This design was run with a modified .lib file in place of the original IHP SG13G2 PDK's. Gate delays, capacitances and power were changed (see the excerpt below), so these are not the results of the original IHP SG13G2. The PDK's .lef, .gds and wire RC files are unchanged.

==> config.mk <==
export PLATFORM = ihp-sg13g2
export DESIGN_NAME = multicycle_processor
export DESIGN_NICKNAME = d
export VERILOG_FILES = /design/src/rtl/proc_pkg.sv /design/src/rtl/seq_multiplier.sv /design/src/rtl/multicycle_processor.sv
export SDC_FILE = /design/constraint.sdc
export NUM_CORES = 1
export LEC_CHECK = 0
export ABC_AREA = 1
export BUFFER_PORTS_ARGS = -buffer_cell sg13g2_buf_2
export CORE_ASPECT_RATIO = 0.8
export CORE_MARGIN = 35
export CORE_UTILIZATION = 65
export CTS_CLUSTER_DIAMETER = 100
export DETAILED_ROUTE_END_ITERATION = 16
export HOLD_SLACK_MARGIN = 0.02
export LIB_FILES = /design/modified/sg13g2_stdcell_typ_1p20V_25C.lib
export PLACE_DENSITY = 0.95
export SYNTH_ARGS = -nofsm -noshare
export SYNTH_HDL_FRONTEND = slang
export SYNTH_SLANG_ARGS = --single-unit
export TNS_END_PERCENT = 1
==> constraint.sdc <==
create_clock -name CLK -period 4.38 [get_ports CLK]
set_input_delay 0 -clock CLK [delete_from_list [all_inputs] [get_ports CLK]]
set_output_delay 0 -clock CLK [all_outputs]
set_load 0.02 [all_outputs]
==> src/rtl/proc_pkg.sv <==
// proc_pkg: opcode encodings and FSM state type shared by the multicycle core.
package proc_pkg;
  localparam logic [3:0] OP_ADD  = 4'h0;
  localparam logic [3:0] OP_SUB  = 4'h1;
  localparam logic [3:0] OP_AND  = 4'h2;
  localparam logic [3:0] OP_OR   = 4'h3;
  localparam logic [3:0] OP_LDI  = 4'h4;
  localparam logic [3:0] OP_LD   = 4'h5;
  localparam logic [3:0] OP_ST   = 4'h6;
  localparam logic [3:0] OP_BEQZ = 4'h7;
  localparam logic [3:0] OP_JMP  = 4'h8;
  localparam logic [3:0] OP_MUL  = 4'h9;
  localparam logic [3:0] OP_HALT = 4'hf;
  typedef enum logic [2:0] {FETCH, DECODE, EXEC, MEM, WB, HALTED} state_t;
endpackage

==> src/rtl/seq_multiplier.sv <==
// seq_multiplier: shift-add multiplier, one bit per cycle, W cycles from start to the done cycle.
module seq_multiplier #(
  parameter int W = 10
) (
  input  logic         clk,
  input  logic         rst,
  input  logic         start,
  input  logic [W-1:0] a,
  input  logic [W-1:0] b,
  output logic         done,
  output logic [W-1:0] product
);
  localparam int CW = $clog2(W + 1);
  logic [W-1:0] mc, mp;
  logic [CW-1:0] cnt;
  logic busy;
  // done is combinational so the caller leaves its wait state on the edge that takes the last step
  assign done = busy && cnt == CW'(1);
  always_ff @(posedge clk) begin
    if (rst) begin
      busy <= 1'b0;
      cnt <= '0;
      mc <= '0;
      mp <= '0;
      product <= '0;
    end else if (start && !busy) begin
      product <= b[0] ? a : '0;
      mc <= a << 1;
      mp <= b >> 1;
      cnt <= CW'(W - 1);
      busy <= 1'b1;
    end else if (busy) begin
      product <= product + (mp[0] ? mc : '0);
      mc <= mc << 1;
      mp <= mp >> 1;
      cnt <= cnt - 1'b1;
      busy <= cnt != CW'(1);
    end
  end
endmodule

==> src/rtl/multicycle_processor.sv <==
// multicycle_processor: FSM core with handshaked instruction/data memories; define MUL_EN to build the multiplier.
module multicycle_processor
  import proc_pkg::*;
#(
  parameter int                DATA_W   = 10,
  parameter int                NUM_REGS = 8,
  parameter logic [DATA_W-1:0] RESET_PC = '0
) (
  input  logic              CLK,
  input  logic              RESET,
  output logic              IMEM_REQ,
  output logic [DATA_W-1:0] IMEM_ADDR,
  input  logic              IMEM_ACK,
  input  logic [DATA_W-1:0] IMEM_RDATA,
  output logic              DMEM_REQ,
  output logic              DMEM_WE,
  output logic [DATA_W-1:0] DMEM_ADDR,
  output logic [DATA_W-1:0] DMEM_WDATA,
  input  logic              DMEM_ACK,
  input  logic [DATA_W-1:0] DMEM_RDATA,
  output logic [DATA_W-1:0] PC_OUT,
  output logic              RETIRE,
  output logic              HALT
);
  localparam int RAW = $clog2(NUM_REGS);
  localparam int IMW = DATA_W - 4 - RAW;
  state_t state;
  logic [DATA_W-1:0] pc, ir, op_d, op_s, result, alu, mul_p;
  logic [DATA_W-1:0] regs [NUM_REGS];
  logic [3:0] opc;
  logic [RAW-1:0] rd, rs;
  logic mul_done, wen;
  assign opc = ir[DATA_W-1 -: 4];
  assign rd = ir[DATA_W-5 -: RAW];
  assign rs = ir[DATA_W-5-RAW -: RAW];
  assign IMEM_ADDR = pc;
  assign PC_OUT = pc;
  assign HALT = state == HALTED;
`ifdef MUL_EN
  localparam bit HAS_MUL = 1'b1;
  seq_multiplier #(.W(DATA_W)) u_mul (
    .clk(CLK), .rst(RESET), .start(state == EXEC && opc == OP_MUL),
    .a(op_d), .b(op_s), .done(mul_done), .product(mul_p)
  );
`else
  localparam bit HAS_MUL = 1'b0;
  assign mul_done = 1'b1;
  assign mul_p = '0;
`endif
  assign wen = opc < OP_ST || (HAS_MUL && opc == OP_MUL);
  // LDI has no rs operand, so its immediate is every bit below rd
  always_comb
    alu = opc == OP_ADD ? op_d + op_s :
          opc == OP_SUB ? op_d - op_s :
          opc == OP_AND ? op_d & op_s :
          opc == OP_OR  ? op_d | op_s : DATA_W'(ir[IMW-1:0]);
  always_ff @(posedge CLK) begin
    if (RESET) begin
      state <= FETCH;
      pc <= RESET_PC;
      ir <= '0;
      op_d <= '0;
      op_s <= '0;
      result <= '0;
      IMEM_REQ <= 1'b0;
      DMEM_REQ <= 1'b0;
      DMEM_WE <= 1'b0;
      DMEM_ADDR <= '0;
      DMEM_WDATA <= '0;
      RETIRE <= 1'b0;
      for (int i = 0; i < NUM_REGS; i++) regs[i] <= '0;
    end else begin
      RETIRE <= 1'b0;
      case (state)
        FETCH:
          if (IMEM_REQ && IMEM_ACK) begin
            ir <= IMEM_RDATA;
            IMEM_REQ <= 1'b0;
            state <= DECODE;
          end else IMEM_REQ <= 1'b1;
        DECODE: begin
          op_d <= regs[rd];
          op_s <= regs[rs];
          state <= EXEC;
        end
        EXEC: begin
          result <= alu;
          if (opc == OP_LD || opc == OP_ST) begin
            DMEM_REQ <= 1'b1;
            DMEM_WE <= opc == OP_ST;
            DMEM_ADDR <= op_s;
            DMEM_WDATA <= op_d;
            state <= MEM;
          end else if (opc == OP_HALT) begin
            RETIRE <= 1'b1;
            state <= HALTED;
          end else if (opc != OP_MUL || mul_done) begin
            RETIRE <= 1'b1;
            state <= WB;
          end
        end
        MEM:
          if (DMEM_ACK) begin
            result <= DMEM_RDATA;
            DMEM_REQ <= 1'b0;
            DMEM_WE <= 1'b0;
            RETIRE <= 1'b1;
            state <= WB;
          end
        WB: begin
          if (wen) regs[rd] <= opc == OP_MUL ? mul_p : result;
          pc <= opc == OP_BEQZ && op_d == '0 ? op_s :
                opc == OP_JMP ? DATA_W'(ir[DATA_W-5:0]) : pc + 1'b1;
          IMEM_REQ <= 1'b1;
          state <= FETCH;
        end
        default: ;
      endcase
    end
  end
endmodule
==> ihp-sg13g2_excerpts/config.mk <==
# Some lines of ihp-sg13g2/config.mk
# A value set with ?= is a default, which the design's own settings replace.
export DONT_USE_CELLS += \
sg13g2_lgcp_1 \
sg13g2_sighold \
sg13g2_slgcp_1 \
sg13g2_dfrbp_2
export CORE_MARGIN ?= 17.5
export PLACE_DENSITY ?= 0.65
export MIN_ROUTING_LAYER    ?= Metal2
export MAX_ROUTING_LAYER    ?= Metal5
==> ihp-sg13g2_excerpts/tech.lef <==
# Some lines of ihp-sg13g2/lef/sg13g2_tech.lef
LAYER Metal2
  TYPE ROUTING ;
  DIRECTION VERTICAL ;
  PITCH 0.48 ;
  WIDTH 0.20 ;
END Metal2
LAYER Metal3
  TYPE ROUTING ;
  DIRECTION HORIZONTAL ;
  PITCH 0.42 ;
  WIDTH 0.20 ;
END Metal3
LAYER Metal4
  TYPE ROUTING ;
  DIRECTION VERTICAL ;
  PITCH 0.48 ;
  WIDTH 0.20 ;
END Metal4
LAYER Metal5
  TYPE ROUTING ;
  DIRECTION HORIZONTAL ;
  PITCH 0.42 ;
  WIDTH 0.20 ;
END Metal5
# Some lines of ihp-sg13g2/lef/sg13g2_stdcell.lef
SITE CoreSite
  CLASS CORE ;
  SIZE 0.48 BY 3.78 ;
END CoreSite
==> ihp-sg13g2_excerpts/setRC.tcl <==
# Some lines of ihp-sg13g2/setRC.tcl
# Resistance in kohm and capacitance in pF, per um of wire. Final timing uses extracted values instead.
set_layer_rc -layer Metal2 -resistance 2.53519E-03 -capacitance 1.69121E-04
set_layer_rc -layer Metal3 -resistance 1.54329E-03 -capacitance 1.82832E-04
set_layer_rc -layer Metal4 -resistance 6.31424E-04 -capacitance 1.66454E-04
set_layer_rc -layer Metal5 -resistance 6.84051E-04 -capacitance 8.57431E-05
set_wire_rc -signal -resistance 2.07259E-03 -capacitance 1.73072E-04
set_wire_rc -clock -resistance 2.48603E-03 -capacitance 1.44812E-04
==> ihp-sg13g2_excerpts/modified/cells.lib <==
/* Modified .lib (not the original IHP SG13G2 values) */
/* An excerpt, not the whole library; the values are the modified ones that the flow read. It holds,
   for a selection of cell families, the type with the most instances after synthesis (run 1). It
   also covers part of the worst setup path after synthesis (run 1). Some of that path's arcs have
   their delay table, with only the index points near the path's slews and loads. Further tables are
   examples, with their first few index points only. Other cells, attributes and tables are omitted.
   */
/* /design/modified/sg13g2_stdcell_typ_1p20V_25C.lib (modified) */
library (sg13g2_stdcell_typ_1p20V_25C) {
  delay_model : table_lookup;
  capacitive_load_unit (1,pf);
  leakage_power_unit : "1pW";
  time_unit : "1ns";
  voltage_unit : "1V";
  nom_voltage : 1.2;
  power_lut_template (POWER_7x7ds1) {
    variable_1 : input_transition_time;
    variable_2 : total_output_net_capacitance;
  }
  lu_table_template (TIMING_DELAY_7x7ds1) {
    variable_1 : input_net_transition;
    variable_2 : total_output_net_capacitance;
  }
  power_lut_template (passive_POWER_7x1ds1) {
    variable_1 : input_transition_time;
  }
  cell (sg13g2_a21oi_1) {
    area : 9.072;
    cell_leakage_power : 148.82;
    pin (Y) {
      direction : "output";
      function : "!((A1*A2)+B1)";
      internal_power () {
        related_pin : "B1";
        rise_power (POWER_7x7ds1) {
          index_1 ("0.0186, 0.0966");
          index_2 ("0.001, 0.0234");
          values ( \
            "0.00222683, 0.00267113", \
            "0.0021678, 0.00242401" \
          );
        }
      }
    }
    pin (A1) {
      direction : "input";
      capacitance : 0.00322489;
    }
    pin (A2) {
      direction : "input";
      capacitance : 0.00326295;
    }
    pin (B1) {
      direction : "input";
      capacitance : 0.00307977;
    }
  }
  cell (sg13g2_a21oi_2) {
    area : 14.5152;
    pin (Y) {
      direction : "output";
      function : "!((A1*A2)+B1)";
      timing () {
        related_pin : "A1";
        timing_sense : negative_unate;
        timing_type : combinational;
        cell_rise (TIMING_DELAY_7x7ds1) {
          index_1 ("0.0186, 0.0966");
          index_2 ("0.001, 0.0468");
          values ( \
            "0.0490926, 0.205298", \
            "0.0773926, 0.242527" \
          );
        }
      }
    }
    pin (A1) {
      direction : "input";
      capacitance : 0.00621995;
    }
    pin (A2) {
      direction : "input";
      capacitance : 0.0065059;
    }
    pin (B1) {
      direction : "input";
      capacitance : 0.00603492;
    }
  }
  cell (sg13g2_and3_1) {
    area : 12.7008;
    cell_leakage_power : 261.058;
    pin (X) {
      direction : "output";
      function : "(A*B*C)";
      timing () {
        related_pin : "A";
        timing_sense : positive_unate;
        timing_type : combinational;
        cell_rise (TIMING_DELAY_7x7ds1) {
          index_1 ("0.0186, 0.0966");
          index_2 ("0.001, 0.0234, 0.039");
          values ( \
            "0.124063, 0.228401, 0.28907", \
            "0.167946, 0.272989, 0.334055" \
          );
        }
      }
    }
    pin (A) {
      direction : "input";
      capacitance : 0.00261179;
    }
    pin (B) {
      direction : "input";
      capacitance : 0.00258984;
    }
    pin (C) {
      direction : "input";
      capacitance : 0.00259815;
    }
  }
  cell (sg13g2_buf_1) {
    area : 7.2576;
    cell_leakage_power : 146.722;
    pin (X) {
      direction : "output";
      function : "A";
      timing () {
        related_pin : "A";
        timing_sense : positive_unate;
        timing_type : combinational;
        cell_rise (TIMING_DELAY_7x7ds1) {
          index_1 ("0.0186, 0.0966, 0.174");
          index_2 ("0.001, 0.0234, 0.039");
          values ( \
            "0.0631201, 0.14645, 0.201792", \
            "0.105377, 0.18952, 0.244951", \
            "0.131811, 0.216889, 0.272216" \
          );
        }
      }
    }
    pin (A) {
      direction : "input";
      capacitance : 0.00298767;
    }
  }
  cell (sg13g2_dfrbpq_1) {
    area : 48.9888;
    cell_leakage_power : 602.409;
    pin (Q) {
      direction : "output";
      function : "IQ";
      timing () {
        related_pin : "CLK";
        timing_sense : non_unate;
        timing_type : rising_edge;
        cell_rise (TIMING_DELAY_7x7ds1) {
          index_1 ("0.0186, 0.0966, 0.174");
          index_2 ("0.001, 0.0234, 0.039");
          values ( \
            "0.262604, 0.372214, 0.444985", \
            "0.325723, 0.436299, 0.509265", \
            "0.368847, 0.47922, 0.552167" \
          );
        }
      }
    }
    pin (CLK) {
      direction : "input";
      capacitance : 0.00265889;
      internal_power () {
        rise_power (passive_POWER_7x1ds1) {
          index_1 ("0.0186, 0.0966");
          values ( \
            "0.0170121, 0.0164172" \
          );
        }
      }
    }
    pin (D) {
      direction : "input";
      capacitance : 0.00136284;
    }
    pin (RESET_B) {
      direction : "input";
      capacitance : 0.00488319;
    }
    ff (IQ,IQN) {
      clear : "RESET_B'";
      clocked_on : "CLK";
      next_state : "D";
    }
  }
  cell (sg13g2_inv_1) {
    area : 5.4432;
    cell_leakage_power : 86.9444;
    pin (Y) {
      direction : "output";
      function : "!(A)";
      timing () {
        related_pin : "A";
        timing_sense : negative_unate;
        timing_type : combinational;
        cell_rise (TIMING_DELAY_7x7ds1) {
          index_1 ("0.0186, 0.0966");
          index_2 ("0.001, 0.0234, 0.039");
          values ( \
            "0.0405125, 0.167247, 0.25243", \
            "0.0784718, 0.250937, 0.339514" \
          );
        }
      }
    }
    pin (A) {
      direction : "input";
      capacitance : 0.00301082;
    }
  }
  cell (sg13g2_mux2_1) {
    area : 18.144;
    cell_leakage_power : 443.41;
    pin (X) {
      direction : "output";
      function : "(!S*A0)+(S*A1)";
      timing () {
        related_pin : "A0";
        timing_sense : positive_unate;
        timing_type : combinational;
        cell_rise (TIMING_DELAY_7x7ds1) {
          index_1 ("0.0186, 0.0966");
          index_2 ("0.001, 0.0234");
          values ( \
            "0.108867, 0.206182", \
            "0.157805, 0.255578" \
          );
        }
      }
    }
    pin (A0) {
      direction : "input";
      capacitance : 0.00308641;
    }
    pin (A1) {
      direction : "input";
      capacitance : 0.00320192;
    }
    pin (S) {
      direction : "input";
      capacitance : 0.00560584;
    }
  }
  cell (sg13g2_nand2_1) {
    area : 7.2576;
    cell_leakage_power : 141.367;
    pin (Y) {
      direction : "output";
      function : "!(A*B)";
    }
    pin (A) {
      direction : "input";
      capacitance : 0.00268391;
    }
    pin (B) {
      direction : "input";
      capacitance : 0.00276965;
    }
  }
  cell (sg13g2_nand2_2) {
    area : 10.8864;
    pin (Y) {
      direction : "output";
      function : "!(A*B)";
      timing () {
        related_pin : "A";
        timing_sense : negative_unate;
        timing_type : combinational;
        cell_rise (TIMING_DELAY_7x7ds1) {
          index_1 ("0.0186, 0.0966, 0.174");
          index_2 ("0.001, 0.0468, 0.078");
          values ( \
            "0.0298494, 0.126572, 0.189896", \
            "0.056899, 0.188854, 0.254376", \
            "0.0699687, 0.237926, 0.311203" \
          );
        }
        cell_fall (TIMING_DELAY_7x7ds1) {
          index_1 ("0.0186, 0.0966, 0.174, 0.3294, 0.6408");
          index_2 ("0.001, 0.0468, 0.078");
          values ( \
            "0.0405281, 0.187591, 0.284678", \
            "0.0710497, 0.248032, 0.346299", \
            "0.0882707, 0.300531, 0.404826", \
            "0.11145, 0.383129, 0.50505", \
            "0.145038, 0.506227, 0.660996" \
          );
        }
      }
      timing () {
        related_pin : "B";
        timing_sense : negative_unate;
        timing_type : combinational;
        cell_rise (TIMING_DELAY_7x7ds1) {
          index_1 ("0.0186, 0.0966");
          index_2 ("0.001, 0.0468");
          values ( \
            "0.0359345, 0.131874", \
            "0.0712081, 0.194916" \
          );
        }
      }
    }
    pin (A) {
      direction : "input";
      capacitance : 0.00520021;
    }
    pin (B) {
      direction : "input";
      capacitance : 0.00531321;
    }
  }
  cell (sg13g2_nor2_1) {
    area : 7.2576;
    cell_leakage_power : 142.628;
    pin (Y) {
      direction : "output";
      function : "!(A+B)";
      timing () {
        related_pin : "A";
        timing_sense : negative_unate;
        timing_type : combinational;
        cell_rise (TIMING_DELAY_7x7ds1) {
          index_1 ("0.0186, 0.0966");
          index_2 ("0.001, 0.0234");
          values ( \
            "0.0532738, 0.219605", \
            "0.0833255, 0.259131" \
          );
        }
      }
    }
    pin (A) {
      direction : "input";
      capacitance : 0.00361841;
    }
    pin (B) {
      direction : "input";
      capacitance : 0.00347368;
    }
  }
  cell (sg13g2_o21ai_1) {
    area : 9.072;
    cell_leakage_power : 135.505;
    pin (Y) {
      direction : "output";
      function : "!((A1+A2)*B1)";
      timing () {
        related_pin : "A1";
        timing_sense : negative_unate;
        timing_type : combinational;
        cell_rise (TIMING_DELAY_7x7ds1) {
          index_1 ("0.0186, 0.0966");
          index_2 ("0.001, 0.0234, 0.039");
          values ( \
            "0.0955833, 0.319787, 0.473307", \
            "0.136348, 0.366126, 0.520051" \
          );
        }
      }
      internal_power () {
        related_pin : "B1";
        rise_power (POWER_7x7ds1) {
          index_1 ("0.0186, 0.0966");
          index_2 ("0.001, 0.0234, 0.039");
          values ( \
            "0.00179519, 0.00233957, 0.00233149", \
            "0.00163261, 0.00208938, 0.00213069" \
          );
        }
      }
    }
    pin (A1) {
      direction : "input";
      capacitance : 0.00461902;
    }
    pin (A2) {
      direction : "input";
      capacitance : 0.00457662;
    }
    pin (B1) {
      direction : "input";
      capacitance : 0.00439719;
    }
  }
  cell (sg13g2_or2_2) {
    area : 10.8864;
    cell_leakage_power : 314.383;
    pin (X) {
      direction : "output";
      function : "(A+B)";
      timing () {
        related_pin : "A";
        timing_sense : positive_unate;
        timing_type : combinational;
        cell_rise (TIMING_DELAY_7x7ds1) {
          index_1 ("0.0186, 0.0966");
          index_2 ("0.001, 0.0468");
          values ( \
            "0.070572, 0.146478", \
            "0.114609, 0.19133" \
          );
        }
      }
    }
    pin (A) {
      direction : "input";
      capacitance : 0.00319292;
    }
    pin (B) {
      direction : "input";
      capacitance : 0.00296872;
    }
  }
  cell (sg13g2_tiehi) {
    area : 7.2576;
    cell_leakage_power : 58.0661;
    pin (L_HI) {
      direction : "output";
      function : "1";
    }
  }
  cell (sg13g2_xnor2_1) {
    area : 14.5152;
    cell_leakage_power : 262.935;
    pin (Y) {
      direction : "output";
      function : "!(A^B)";
      timing () {
        related_pin : "B";
        timing_sense : non_unate;
        timing_type : combinational;
        cell_rise (TIMING_DELAY_7x7ds1) {
          index_1 ("0.0186, 0.0966, 0.174");
          index_2 ("0.001, 0.0234");
          values ( \
            "0.0608106, 0.232471", \
            "0.0973164, 0.278928", \
            "0.120211, 0.323141" \
          );
        }
      }
    }
    pin (A) {
      direction : "input";
      capacitance : 0.00652128;
    }
    pin (B) {
      direction : "input";
      capacitance : 0.00590244;
    }
  }
}
(results with the modified .lib)
# Word level (Yosys, flattened, before mapping)
# Memories as Yosys holds them, arrays and structs flattened. A register that Yosys moved wholly into a read port is not among the register bits.
# Index checks and enable logic that the tools add are counted.
op_classes:
  add_sub_neg: 3
  order_cmp: 1
  n_eq_ne: 17
  mux: 33
  bitwise_logic: 2
  reduce_logical: 15
op_table:
  columns: ["operator", "count"]
  rows:
  - ["$mux W10", 9]
  - ["$pmux W10 S2", 1]
  - ["$pmux W3 S5", 1]
  - ["$mux W1", 14]
  - ["$eq A4 B3 Y1 const B", 3]
  - ["$eq A4 B4 Y1 const B", 3]
  - ["$mux W3", 4]
  - ["$add A10 B1 Y10 const B", 1]
  - ["$add A10 B10 Y10", 1]
  - ["$and A10 B10 Y10", 1]
  - ["$logic_not A10 Y1", 1]
  - ["$or A10 B10 Y10", 1]
  - ["$reduce_or A10 Y1", 1]
  - ["$sub A10 B10 Y10", 1]
  - ["$eq A4 B2 Y1 const B", 2]
  - ["$pmux W1 S2", 4]
  - ["$eq A3 B2 Y1 const B", 2]
  - ["$eq A3 B3 Y1 const B", 2]
  - ["$ne A2 B2 Y1 const B", 3]
  - ["$reduce_and A2 Y1", 3]
  - ["$reduce_and A3 Y1", 2]
  - ["$reduce_bool A5 Y1", 1]
  - ["$eq A4 B1 Y1 const B", 1]
  - ["$logic_not A4 Y1", 1]
  - ["6 further kinds", 8]
totals:
  register_bits: 57
  ramBits: 80
  inputBits: 24
  out_inout_bits: 45
  wordCells: 82
  mem_count: 1
memory_table:
  columns: ["name", "words", "word_bits", "read_ports", "rd_clocked_by_memory_dff", "write_ports", "line", "text"]
  rows:
  - ["regs", 8, 10, 2, 2, 8, "multicycle_processor.sv:29", "logic [DATA_W-1:0] regs [NUM_REGS];"]

# Depth between registers and ports, before layout
# Gate-level depths: netlist (run 1).
logic_depth:
  word_depth: 7
  mapped_depth: 22
  mapped_depth_nobuf: 22

# Worst setup path after synthesis (run 1)
# No wires, ideal clock.
synth_timing:
  kind: "flip-flop to flip-flop"
  from: "register op_s[1], read port of regs"
  to: "register result[9]"
  setup_time_ps: 211
  arrival_time_ps: 2195
  required_time_ps: 4169
  setup_slack_ps: 1974
  stages_incl_launch_ff: 22
  path_buffers: 0
  synth_period_minus_slack_ps: 2406
  cell_sequence: "dfrbpq_1 -> xnor2_1 -> nand2_2 -> nand2_2 -> nand2_2 -> nand2_2 -> nand2_2 -> nand2_2 -> nand2_2 -> nand2_2 -> nand2_2 -> nand2_2 -> nand2_2 -> nand2_2 -> nand2_2 -> nand2_2 -> a21oi_2 -> xnor2_1 -> nand2_2 -> nand2_2 -> nand2_2 -> a21oi_2"
synth_via:
  elab_chain_len: 4
  word_cells_on_any_way: 5
  cone_classes: "2 x add/sub; 3 x mux"
synth_lines:
  columns: ["element", "line", "text"]
  rows:
  - ["from (decl)", "multicycle_processor.sv:28", "logic [DATA_W-1:0] pc, ir, op_d, op_s, result, alu, mul_p;"]
  - ["$sub A10 B10 Y10", "multicycle_processor.sv:54", "opc == OP_SUB ? op_d - op_s :"]
  - ["$mux W10", "multicycle_processor.sv:54", null]
  - ["$mux W10 (*)", "multicycle_processor.sv:53", "alu = opc == OP_ADD ? op_d + op_s :"]
  - ["$pmux W10 S2 (*)", "multicycle_processor.sv:74", "case (state)"]
  - ["to (signal assigned)", "multicycle_processor.sv:87", "result <= alu;"]
  - ["to (decl)", "multicycle_processor.sv:28", null]
# Mark *: on every way between the ends. The rest lies on a longest branch, timed or not.
# A chain may end at the register's enable or synchronous reset.

# The excerpt's cells in the synthesized netlist (run 1)
synth_cell_usage:
  columns: ["lib_cell", "count", "area_um2"]
  rows:
  - ["o21ai_1", 190, 1723.7]
  - ["nand2_1", 163, 1183.0]
  - ["dfrbpq_1", 157, 7691.2]
  - ["a21oi_1", 138, 1251.9]
  - ["inv_1", 85, 462.7]
  - ["buf_1", 67, 486.3]
  - ["nor2_1", 41, 297.6]
  - ["nand2_2", 37, 402.8]
  - ["a21oi_2", 11, 159.7]
  - ["mux2_1", 10, 181.4]
  - ["xnor2_1", 10, 145.2]
  - ["and3_1", 1, 12.7]
  - ["or2_2", 1, 10.9]
  - ["tiehi", 1, 7.3]
  - ["types not in the excerpt (20)", 180, 1872.8]
  - ["all cells", 1092, 15889.0]

# Cell delays on the worst setup path before layout (run 1)
# No wires, ideal clock.
synth_path_start:
  kind: "flip-flop to flip-flop"
  launch_clk_at_ns: 0.0000
synth_path_arcs:
  columns: ["lib_cell", "arc", "edges", "input_slew_ns", "fanout", "output_load_pF", "arc_delay_ns", "t_out_ns"]
  rows:
  - ["dfrbpq_1", "CLK->Q", "rise->rise", 0.0000, 5, 0.0220, 0.3501, 0.3501]
  - ["xnor2_1", "A->Y", "rise->rise", 0.1642, 3, 0.0111, 0.2097, 0.5597]
  - ["nand2_2", "A->Y", "rise->fall", 0.1780, 2, 0.0078, 0.1205, 0.6802]
  - ["nand2_2", "A->Y", "fall->rise", 0.0899, 2, 0.0112, 0.0833, 0.7635]
  - ["nand2_2", "A->Y", "rise->fall", 0.0697, 2, 0.0078, 0.0851, 0.8486]
  - ["nand2_2", "A->Y", "fall->rise", 0.0653, 1, 0.0053, 0.0571, 0.9057]
  - ["nand2_2", "A->Y", "rise->fall", 0.0598, 2, 0.0078, 0.0807, 0.9864]
  - ["nand2_2", "A->Y", "fall->rise", 0.0778, 2, 0.0101, 0.0749, 1.0613]
  - ["nand2_2", "A->Y", "rise->fall", 0.0674, 3, 0.0107, 0.0948, 1.1561]
  - ["nand2_2", "A->Y", "fall->rise", 0.0982, 1, 0.0053, 0.0696, 1.2257]
  - ["nand2_2", "A->Y", "rise->fall", 0.0595, 3, 0.0104, 0.0900, 1.3157]
  - ["nand2_2", "A->Y", "fall->rise", 0.0877, 1, 0.0053, 0.0658, 1.3814]
  - ["nand2_2", "A->Y", "rise->fall", 0.0612, 3, 0.0104, 0.0907, 1.4722]
  - ["nand2_2", "A->Y", "fall->rise", 0.0884, 1, 0.0053, 0.0661, 1.5382]
  - ["nand2_2", "A->Y", "rise->fall", 0.0594, 2, 0.0078, 0.0805, 1.6188]
  - ["nand2_2", "A->Y", "fall->rise", 0.0778, 3, 0.0124, 0.0812, 1.7000]
  - ["a21oi_2", "A1->Y", "rise->fall", 0.0735, 1, 0.0059, 0.0770, 1.7770]
  - ["xnor2_1", "B->Y", "fall->rise", 0.0717, 1, 0.0053, 0.1198, 1.8969]
  - ["nand2_2", "A->Y", "rise->fall", 0.1063, 1, 0.0051, 0.0894, 1.9863]
  - ["nand2_2", "B->Y", "fall->rise", 0.0739, 1, 0.0053, 0.0718, 2.0580]
  - ["nand2_2", "A->Y", "rise->fall", 0.0509, 1, 0.0063, 0.0716, 2.1296]
  - ["a21oi_2", "A1->Y", "fall->rise", 0.0598, 1, 0.0014, 0.0653, 2.1948]
synth_path_end:
  arrival_time_ns: 2.1948
  required_time_ns: 4.1691
  setup_slack_ns: 1.9742

(results with the modified .lib)
==> run summary, run 1 <==
Initial drt markers - 1,249
Initial Util - 0.668
Yosys warns - 1
Post-Route WL - 46.4 mm
Fin crit share - 0.822
Max incr delay on CP - 0.39 ns
Metal4 routed WL - 6.62 mm
Post-synth cell types - 34
Avg Inst Size Synth - 14.6 sq um
Outcome - finished with violations
Fillers - 782
Row count - 36
RR Startpoint - state[1]
Final setup viols - 0
Vias in the first global route - 9,297
Worst-margin pin slew - 0.703 ns
CP Capture Type - register
Clock sink total - 157
DP Area - 17,600 sq um
Startpoint Class - register
Vias - 9,949
Io pins - 69
Max-fanout violation count - 1
CP max-delay cell - nor4_2
RR Endpoint - regs[2][9]
CTS Hold Bufs - 23
Fin area - 19,500 sq um
Global-route wire length before repair - 68.8 mm
Clk network pwr share - 0.343
CTS buffer count - 49
Setup_tns - 0 ns
Worst-path clk slew - 0.04 ns
R2R cell count - 10
Worst IR Drop VDD - 3.09 mV
Drt pass-1 iters - 5
CTS tree - built
ANT cells - 0
Worst Setup EP - regs[2][9]
Nets - 1,417
Critical path cell sequence - nor2_1, inv_1, nor2_2, inv_4, nor4_2, buf_1, buf_1, nand2_1, buf_1, o21ai_1
DR WL Metal3 - 19.1 mm
CORE AREA - 23,800 sq um
Commonest non-fill, non-tap cell in the layout - o21ai_1
Die W - 245 microns
Sw frac - 0.205
Sequential share of the synthesized area - 0.484
Fmax - 278 MHz
Sequential group share of total power - 0.500
Post-Syn Area - 15,900 sq um
Placer congestion estimate - 0.553
Failing checks - fanout limit
Power Dens Cells - 351 nW/um^2
Wire length on Metal2 - 19.9 mm
Tapcells - 0
Hold Violations, Final - 0
Layout Cells excl Fill - 1,394
Detailed-route wire length per cell - 33.3 microns
Share of cells above drive strength 1 - 0.134
Die Y - 210 microns
RSZ-0062 raised after global routing - false
Critical path class - register to register
Final hold slack - 0.269 ns
Clk buf depth - 3
GRT Total Usage - 0.115
R2r setup slk - 0.78 ns
Worst setup slack after placement - 1.07 ns
Critical hold path startpoint - IMEM_RDATA[2]
Pin count of the biggest net entering global routing - 17
Synthesized flop and latch total - 157
Comb pwr share - 0.157
Clock Latency Late Sink - 0.56 ns
Sw Pwr - 1.40 mW
Root Driver - buf_8
CP Max Fanout - 8
Data required time of the worst path - 4.61 ns
Arr. time, crit path - 3.83 ns
Post-route ant nets - 0
Initial antenna violation count - 0
Drt drc - 0
Slew headroom - 0.720
P&R area growth vs syn - 22.7%
# Post-CTS Setup Buffers - 0
PortBufs - 68
Max-cap violation count - 0
Skew final - 0.0155 ns
Pleak - 509 nW
Most used cell, CP - buf_1
Leading register cell type out of synthesis - dfrbpq_1
GRT overflow - 0
Die Area - 51,400 sq um
Most frequent cells in the layout - 190 x o21ai_1, 163 x nand2_1, 157 x dfrbpq_1, 157 x tiehi, 138 x a21oi_1
Synth Instances - 1,092
Hpwl dp - 30.4 mm
PnR worst setup slack - 0.781 ns
Slew Viols, Final - 0
Final min period - 3.60 ns
H-Tree Level Count - 5
Internal - 5.43 mW
Vias per cell - 7.14
Hold/Removal Path Class - input port to register
Post-CTS resize count - 0
Critical path startpoint - state[1]
Placed cell count - 1,319
-- flip-flops by register name, indices dropped and copies added (netlist names) --
register	count
ir	10
RETIRE	1
DMEM_WDATA	10
op_s	10
DMEM_ADDR	10
state	3
DMEM_REQ	1
regs	80
IMEM_REQ	1
result	10
IMEM_ADDR	10
op_d	10
DMEM_WE	1
-- synthesized netlist by cell type (2+ instances only) --
master    number  share of area
o21ai_1      190           0.11
nand2_1      163          0.074
dfrbpq_1     157           0.48
a21oi_1      138          0.079
inv_1         85          0.029
buf_1         67          0.031
nand3_1       50          0.029
nor2_1        41          0.019
a22oi_1       40          0.027
nand2_2       37          0.025
nor3_1        18          0.010
nand4_1       14         0.0096
a21oi_2       11          0.010
mux2_1        10          0.011
nand2b_1      10         0.0057
xnor2_1       10         0.0091
a221oi_1       9         0.0082
buf_2          8         0.0046
inv_2          8         0.0037
inv_4          4         0.0027
nor2_2         4         0.0027
buf_8          3         0.0045
nor2b_1        3         0.0017
xor2_1         2         0.0018
-- area by class of cell --
| class | instances | area, sq um | area share |
|---|---|---|---|
| Inverter | 98 | 582 | 0.0299 |
| Tie cell | 157 | 1140 | 0.0585 |
| Clock buffer | 52 | 1530 | 0.0783 |
| Timing Repair Buffer | 173 | 1590 | 0.0815 |
| Multi-Input combinational cell | 757 | 6970 | 0.357 |
| Sequential cell | 157 | 7690 | 0.395 |
-- cell families after synthesis --
family,share of synthesized area
muxes,0.0114
buffers and inverters,0.0772
xor gates and xnor gates,0.0110
and+or+nand+nor,0.183
other,0.000457
DFF,0.484
AOI/OAI and AO/OA,0.233
-- worst min path at each step --
stage,to,slack [ns],cells after the start
detailed placement,result[2],0.30,3
global placement,result[2],0.29,3
CTS,ir[8],0.21,4
finish,ir[2],0.27,4
global route,result[0],0.23,4
floorplan,result[0],0.19,2
-- power by group through the flow --
stage / Sequential (mW) / Combinational, mW / Clock (mW)
after floorplan: 3.46 / 0.606 / 0
after global placement: 3.43 / 0.941 / 0
after detailed placement: 3.44 / 0.973 / 0
after CTS: 3.41 / 1.03 / 2.32
after global routing: 3.42 / 1.13 / 2.40
final: 3.42 / 1.07 / 2.34
-- worst max-delay path: cells and delay by family, from the launching register on --
family | cells | cell delay, ns
buf+inv | 5 | 1.42
simple gates | 4 | 1.24
flops | 1 | 0.36
compound gates | 1 | 0.27
-- routing by layer --
metal,up-vias,part of all wire,track usage
Metal5,-,0.018,0.00349
Metal4,77,0.14,0.0206
Metal3,1048,0.41,0.176
Metal2,4526,0.43,0.272
Metal1,4298,-,-
-- metrics by stage --
step	power (mW)	utilization
final	6.83	0.820
after global routing	6.96	0.820
after global placement	4.38	0.740
after detailed placement	4.41	0.740
after CTS	6.76	0.820
after floorplan	4.07	-
Note: power is estimated with default switching activity, not from simulation.
==> inputs of run 2 (changes only) <==
ABC_AREA = 0   (was 1)
CORE_UTILIZATION = 55   (was 65)
PLACE_DENSITY = 0.9   (was 0.95)
clock period = 3.1 ns   (was 4.38 ns; I/O delays follow)
(results with the modified .lib)
==> run 2 against run 1 <==
  * The run still ends with fanout limit unresolved
  * Flip-flop and latch count unchanged
  * Largest cell class is now multi-input gates
  * Clock power increased by 41%
  * Die area increased by 19%
  * Final cell count increased by 1.6%
  * Synthesized area increased by 8.9%
  * Combinational power increased by 51%
  * Maximum frequency increased by 26%
==> run summary, run 2 <==
Outcome - finished with violations (unchanged)
Failing checks - fanout limit (unchanged)
Compound-cell area share of the yosys netlist - 0.167 (was 0.233)
Post-CTS resize count - 0 (unchanged)
Clk network pwr share - 0.344 (was 0.343)
Commonest non-fill, non-tap cell in the layout - o21ai_1 (unchanged)
R2r setup slk - 0.24 ns (was 0.78 ns)
Hpwl dp - 30.9 mm (was 30.4 mm)
CP max-delay cell - dfrbpq_1 (was nor4_2)
CORE AREA - 30,700 sq um (was 23,800 sq um)
ANT cells - 0 (unchanged)
Mux contribution to synthesized area - 0.0774 (was 0.0114)
Clock Latency Late Sink - 0.55 ns (was 0.56 ns)
Top Usage Layer GRT - Metal2 (unchanged)
Drt pass-1 iters - 5 (unchanged)
Clock sink total - 157 (unchanged)
Tapcells - 0 (unchanged)
Yosys top cell by area - dfrbpq_1 (unchanged)
Pin count of the biggest net entering global routing - 17 (unchanged)
Worst-margin pin slew - 0.596 ns (was 0.703 ns)
Comb pwr share - 0.170 (was 0.157)
Internal - 7.71 mW (was 5.43 mW)
RSZ-0062 raised after global routing - false (unchanged)
Io pins - 69 (unchanged)
Placer congestion estimate - 0.543 (was 0.553)
Avg Inst Size Synth - 15.5 sq um (was 14.6 sq um)
Worst IR Drop VDD - 6.84 mV (was 3.09 mV)
Max-cap violation count - 0 (unchanged)
RR Endpoint - result[9] (was regs[2][9])
GR Layer Usage Metal3 - 0.144 (was 0.176)
Yosys top cell area share - 0.444 (was 0.484)
Fin crit share - 0.922 (was 0.822)
H-Tree Level Count - 5 (unchanged)
Hold Violations, Final - 0 (unchanged)
GRT Total Usage - 0.0881 (was 0.115)
Worst-path clk slew - 0.04 ns (about the same)
R2R cell count - 9 (was 10)
Final core occ - 0.674 (was 0.820)
Synth cell count leaders - 170 x o21ai_1, 157 x dfrbpq_1, 136 x nand2_1 (was 190 x o21ai_1, 163 x nand2_1, 157 x dfrbpq_1)
Slew headroom - 0.762 (was 0.720)
Vias - 9,306 (was 9,949)
Fmax - 350 MHz (was 278 MHz)
Root Driver - buf_8 (unchanged)
Critical path class - register to register (unchanged)
Simple-Gate Fraction of Synth Area - 0.212 (was 0.183)
Yosys warns - 1 (unchanged)
Overall power - 9.56 mW (was 6.83 mW)
Final hold slack - 0.0701 ns (was 0.269 ns)
Critical path startpoint - op_s[1] (was state[1])
Vias in the first global route - 8,930 (was 9,297)
Synthesized flop and latch total - 157 (unchanged)
Largest family of logic cells by synthesized area - simple AND/OR/NAND/NOR gates (was compound AO/OA/AOI/OAI gates)
Delay-heaviest family, CP - compound AO/OA/AOI/OAI gates (was buffers and inverters)
Worst Setup EP - result[9] (was regs[2][9])
Post-Route WL - 42.2 mm (was 46.4 mm)
Startpoint Class - register (unchanged)
Area contributors post-synth - dfrbpq_1 44%, o21ai_1 8.9%, mux4_1 6.2% (was dfrbpq_1 48%, o21ai_1 11%, a21oi_1 7.9%)
Slew Viols, Final - 0 (unchanged)
Largest Register - regs (unchanged)
Final min period - 2.86 ns (was 3.60 ns)
Detailed-route wire length per cell - 29.8 microns (was 33.3 microns)
Synth Instances - 1,114 (was 1,092)
Most common cell in the synthesized netlist - o21ai_1 (unchanged)
GRT overflow - 0 (unchanged)
XOR/XNOR share of the synthesized area - 0.0126 (was 0.0110)
Post-Syn Area - 17,300 sq um (was 15,900 sq um)
Skew final - 0.00850 ns (was 0.0155 ns)
Global-route wire length before repair - 63.8 mm (was 68.8 mm)
Initial antenna violation count - 0 (unchanged)
CTS buffer count - 49 (unchanged)
Row count - 41 (was 36)
Initial Util - 0.563 (was 0.668)
Share of cells above drive strength 1 - 0.0910 (was 0.134)
Die Area - 61,400 sq um (was 51,400 sq um)
Most frequent cells in the layout - 170 x o21ai_1, 157 x dfrbpq_1, 157 x tiehi (was 190 x o21ai_1, 163 x nand2_1, 157 x dfrbpq_1, 157 x tiehi, 138 x a21oi_1)
Final setup viols - 0 (unchanged)
Arr. time, crit path - 3.17 ns (was 3.83 ns)
CP Max Fanout - 8 (unchanged)
Setup_tns - 0 ns (unchanged)
CP Capture Type - register (unchanged)
Sw Pwr - 1.85 mW (was 1.40 mW)
Sequential group share of total power - 0.486 (was 0.500)
Leading register cell type out of synthesis - dfrbpq_1 (unchanged)
RR Startpoint - op_s[1] (was state[1])
Post-synth cell types - 37 (was 34)
CTS tree - built (unchanged)
Data required time of the worst path - 3.41 ns (was 4.61 ns)
Die W - 268 microns (was 245 microns)
Max incr delay on CP - 0.48 ns (was 0.39 ns)
Max-fanout violation count - 1 (unchanged)
Buf/Inv on CP - 0 (was 5)
Pleak - 856 nW (was 509 nW)
GR Util Metal2 - 0.208 (was 0.272)
P&R area growth vs syn - 19.6% (was 22.7%)
Die Y - 229 microns (was 210 microns)
Post-route ant nets - 0 (unchanged)
GR Util Metal4 - 0.00614 (was 0.0206)
Clk buf depth - 3 (unchanged)
Hold/Removal Path Class - input port to register (unchanged)
Nets - 1,440 (was 1,417)
Max FFs per register - 80 (unchanged)
Sw frac - 0.193 (was 0.205)
Initial drt markers - 673 (was 1,249)
Critical path depth - 9 (was 10)
Power Dens Cells - 461 nW/um^2 (was 351 nW/um^2)
Drt drc - 0 (unchanged)
Sequential share of the synthesized area - 0.444 (was 0.484)
Vias per cell - 6.57 (was 7.14)
PortBufs - 68 (unchanged)
Critical path cell sequence - a22oi_1, o21ai_1, a221oi_1, nor3_2, o21ai_1, a22oi_1, nand3b_1, nand4_1, a221oi_1 (was nor2_1, inv_1, nor2_2, inv_4, nor4_2, buf_1, buf_1, nand2_1, buf_1, o21ai_1)
## run 2: cell count changes after synthesis, moves of 27 or more
cell / previous run / this run
mux4_1: 0 / 28
nand2_2: 37 / 0
nand2_1: 163 / 136
buf_1: 67 / 109
inv_1: 85 / 22
nand3_1: 50 / 116
a21oi_1: 138 / 79
nor2_1: 41 / 68
## run 2: area by class of cell
cell class | instances | area, sq um
fill | 1374 | 10000
multi-input combinational | 793 | 8120
sequential | 157 | 7690
timing repair buffer | 235 | 2110
clock buffer | 52 | 1530
tie | 157 | 1140
inverter | 23 | 127
## run 2: cell families (layout without fill, tap and decap cells)
kind of cell,after synthesis,in the layout
AND/OR/NAND/NOR,436,436
AO/OA/AOI/OAI,299,299
buffers and inverters,163,310
flip-flops,157,157
multiplexers,43,43
XOR/XNOR,15,15
other,1,157
## run 2: routing by layer
metal | routed length (microns) | vias up
Metal4 | 3220 | 24
Metal1 | - | 4495
Metal3 | 19000 | 537
Metal5 | 365 | -
Metal2 | 19500 | 4250
## run 2: metrics by stage
step	instances	setup slack (ns)	area, sq um
6_report	1417	0.242	20700
5_1_grt	1417	0.0297	20700
4_1_cts	1417	0.320	20700
3_5_place_dp	1336	0.359	18700
3_3_place_gp	1336	0.514	18700
2_1_floorplan	1270	0.630	18400
## run 2: power groups by stage
| stage | combinational (mW) | clock [mW] | sequential (mW) |
|---|---|---|---|
| finish | 1.62 | 3.29 | 4.64 |
| global route | 1.72 | 3.39 | 4.65 |
| CTS | 1.56 | 3.29 | 4.64 |
| detailed placement | 1.50 | 0 | 4.68 |
| global placement | 1.46 | 0 | 4.68 |
| floorplan | 1.38 | 0 | 4.62 |
## run 2: what timing repair did
action | in CTS | in global routing
hold buffers | 29 | 0
endpoints found under the hold margin | 23 | 0
setup buffers | 0 | 0
## run 2: how the worst min path moves through the flow
stage / from / end / slack [ns] / cells past startpoint
after detailed placement: IMEM_RDATA[1] / ir[1] / 0.25 / 3
after CTS: DMEM_RDATA[4] / result[4] / 0.03 / 4
after floorplan: IMEM_RDATA[0] / ir[0] / 0.16 / 2
after global placement: IMEM_RDATA[2] / ir[2] / 0.25 / 3
after global routing: DMEM_RDATA[4] / result[4] / 0.04 / 4
final: DMEM_RDATA[4] / result[4] / 0.07 / 4
## run 2: tightest hold or removal path: stages
cell and delay [ns]:
buf_2 0.08, o21ai_1 0.22, o21ai_1 0.13, and2_1 0.12
==> inputs of run 3 (changes only) <==
CTS_BUF_LIST = sg13g2_buf_4 sg13g2_buf_8 sg13g2_buf_16   (was not set)
(results with the modified .lib)
==> run 3 against run 2 <==
  * Cell area hardly changed
  * Largest cell class unchanged
  * Setup slack improved by 0.018 ns
  * Clock power is essentially flat
  * Final cell count unchanged
  * Clock skew is 0.0016 ns lower
  * Utilization about the same
  * Total power barely moved
  * Critical path depth did not move
  * The flow still finishes with violations (fanout limit)
  * Worst hold slack worse by 0.024 ns
  * Via count grew 0.77%
==> run summary, run 3 (synthesis gave the netlist of run 2 again) <==
Outcome - finished with violations (unchanged)
Failing checks - fanout limit (unchanged)
Critical path class - register to register (unchanged)
Row count - 41 (unchanged)
CP Capture Type - register (unchanged)
Initial antenna violation count - 0 (unchanged)
Power Dens Cells - 461 nW/um^2 (about the same)
Hpwl dp - 30.9 mm (unchanged)
Hold/Removal Path Class - input port to register (unchanged)
Vias per cell - 6.62 (was 6.57)
Comb pwr share - 0.170 (about the same)
Drt pass-1 iters - 4 (was 5)
CTS buffer count - 49 (unchanged)
Internal - 7.69 mW (was 7.71 mW)
Register area - 7690 sq um (unchanged)
PortBufs - 68 (unchanged)
Nets - 1,440 (unchanged)
Largest Register - regs (unchanged)
Die W - 268 microns (unchanged)
Clk network pwr share - 0.344 (about the same)
Fin area - 20,700 sq um (about the same)
Io pins - 69 (unchanged)
Global-route wire length before repair - 63.9 mm (was 63.8 mm)
Fillers - 1,370 (was 1,374)
Vias in the first global route - 8,952 (was 8,930)
Die Area - 61,400 sq um (unchanged)
PnR worst setup slack - 0.260 ns (was 0.242 ns)
Worst IR Drop VDD - 6.84 mV (about the same)
CP Max Fanout - 8 (unchanged)
Final min period - 2.84 ns (was 2.86 ns)
Initial drt markers - 770 (was 673)
Share of cells above drive strength 1 - 0.0910 (unchanged)
Drt drc - 0 (unchanged)
Sw Pwr - 1.86 mW (was 1.85 mW)
Arr. time, crit path - 3.16 ns (was 3.17 ns)
Data required time of the worst path - 3.42 ns (was 3.41 ns)
Final setup viols - 0 (unchanged)
DP Area - 18,700 sq um (unchanged)
Worst-path clk slew - 0.04 ns (about the same)
Max-fanout violation count - 1 (unchanged)
Die Y - 229 microns (unchanged)
Slew Viols, Final - 0 (unchanged)
Post-route ant nets - 0 (unchanged)
Initial Util - 0.563 (unchanged)
Clock Latency Late Sink - 0.55 ns (about the same)
Most frequent cells in the layout - 170 x o21ai_1, 157 x dfrbpq_1, 157 x tiehi (unchanged)
Worst-margin pin slew - 0.587 ns (was 0.596 ns)
Max FFs per register - 80 (unchanged)
GRT overflow - 0 (unchanged)
Commonest non-fill, non-tap cell in the layout - o21ai_1 (unchanged)
Detailed-route wire length per cell - 29.9 microns (was 29.8 microns)
H-Tree Level Count - 5 (unchanged)
GRT Total Usage - 0.0882 (was 0.0881)
Pin count of the biggest net entering global routing - 17 (unchanged)
Worst setup slack after placement - 0.359 ns (unchanged)
Root Driver - buf_8 (unchanged)
Hold Violations, Final - 0 (unchanged)
Skew final - 0.00694 ns (was 0.00850 ns)
Fmax - 352 MHz (was 350 MHz)
Startpoint Class - register (unchanged)
Max-cap violation count - 0 (unchanged)
CORE AREA - 30,700 sq um (unchanged)
# Post-CTS Setup Buffers - 0 (unchanged)
Vias - 9,378 (was 9,306)
Tapcells - 0 (unchanged)
Clock sink total - 157 (unchanged)
Placer congestion estimate - 0.543 (unchanged)
Post-Route WL - 42.3 mm (was 42.2 mm)
Fin crit share - 0.916 (was 0.922)
CTS tree - built (unchanged)
Final core occ - 0.674 (about the same)
Multi-input gate area - 8120 sq um (unchanged)
Setup_tns - 0 ns (unchanged)
ANT cells - 0 (unchanged)
P&R area growth vs syn - 19.6% (about the same)
Sw frac - 0.195 (was 0.193)
RSZ-0062 raised after global routing - false (unchanged)
Sequential group share of total power - 0.486 (about the same)
Slew headroom - 0.766 (was 0.762)
Pleak - 857 nW (was 856 nW)
Clk buf depth - 3 (unchanged)
## run 3: changes by cell type in the layout (fill, tap and decap cells not counted), sizes merged
cell,change
inv,+3
buf,-3
## run 3: worst paths after layout
kind	from	endpoint	slack (ns)	cells after the start
max	op_s[1]	result[9]	0.26	9
min	DMEM_RDATA[4]	result[4]	0.05	4
max reg2reg	op_s[1]	result[9]	0.26	9
min reg2reg	DMEM_WDATA[2]	DMEM_WDATA[2]	0.49	2
## run 3: through the flow
stage | power, mW | hold slack (ns) | instances
floorplan | 6.00 | 0.159 | 1270
global placement | 6.13 | 0.249 | 1336
detailed placement | 6.18 | 0.253 | 1336
CTS | 9.48 | 0.0327 | 1417
global route | 9.75 | 0.0444 | 1417
finish | 9.55 | 0.0457 | 1417
## run 3: area by class of cell
class / instances / area share
inverter: 23 / 0.00613
timing repair buffer: 235 / 0.102
multi-input combinational: 793 / 0.392
clock buffer: 49 / 0.0727
tie: 157 / 0.0550
sequential: 157 / 0.372
clock inverter: 3 / 0.000789
## run 3: critical path, cell delays in order (launching register included)
cell and delay, ns:
dfrbpq_1 0.48, a22oi_1 0.22, o21ai_1 0.35, a221oi_1 0.21
nor3_2 0.30, o21ai_1 0.18, a22oi_1 0.30, nand3b_1 0.21
nand4_1 0.20, a221oi_1 0.17
## run 3: routing by layer
metal,share of wire,wire length (microns),vias to the layer above,GRT usage
Metal5,0.0060,256,-,0.00150
Metal2,0.47,19700,4302,0.208
Metal1,-,-,4501,-
Metal4,0.073,3080,16,0.00614
Metal3,0.45,19300,559,0.144
## run 3: power groups by stage
stage	sequential, mW	clock (mW)	combinational, mW
after floorplan	4.62	0	1.38
after global placement	4.68	0	1.46
after detailed placement	4.68	0	1.50
after CTS	4.64	3.28	1.56
after global routing	4.65	3.37	1.72
final	4.64	3.29	1.62
## run 3: repair_timing
action	CTS	global route
gates resized for setup	0	0
hold buffers	29	0
endpoints found under the hold margin	23	0
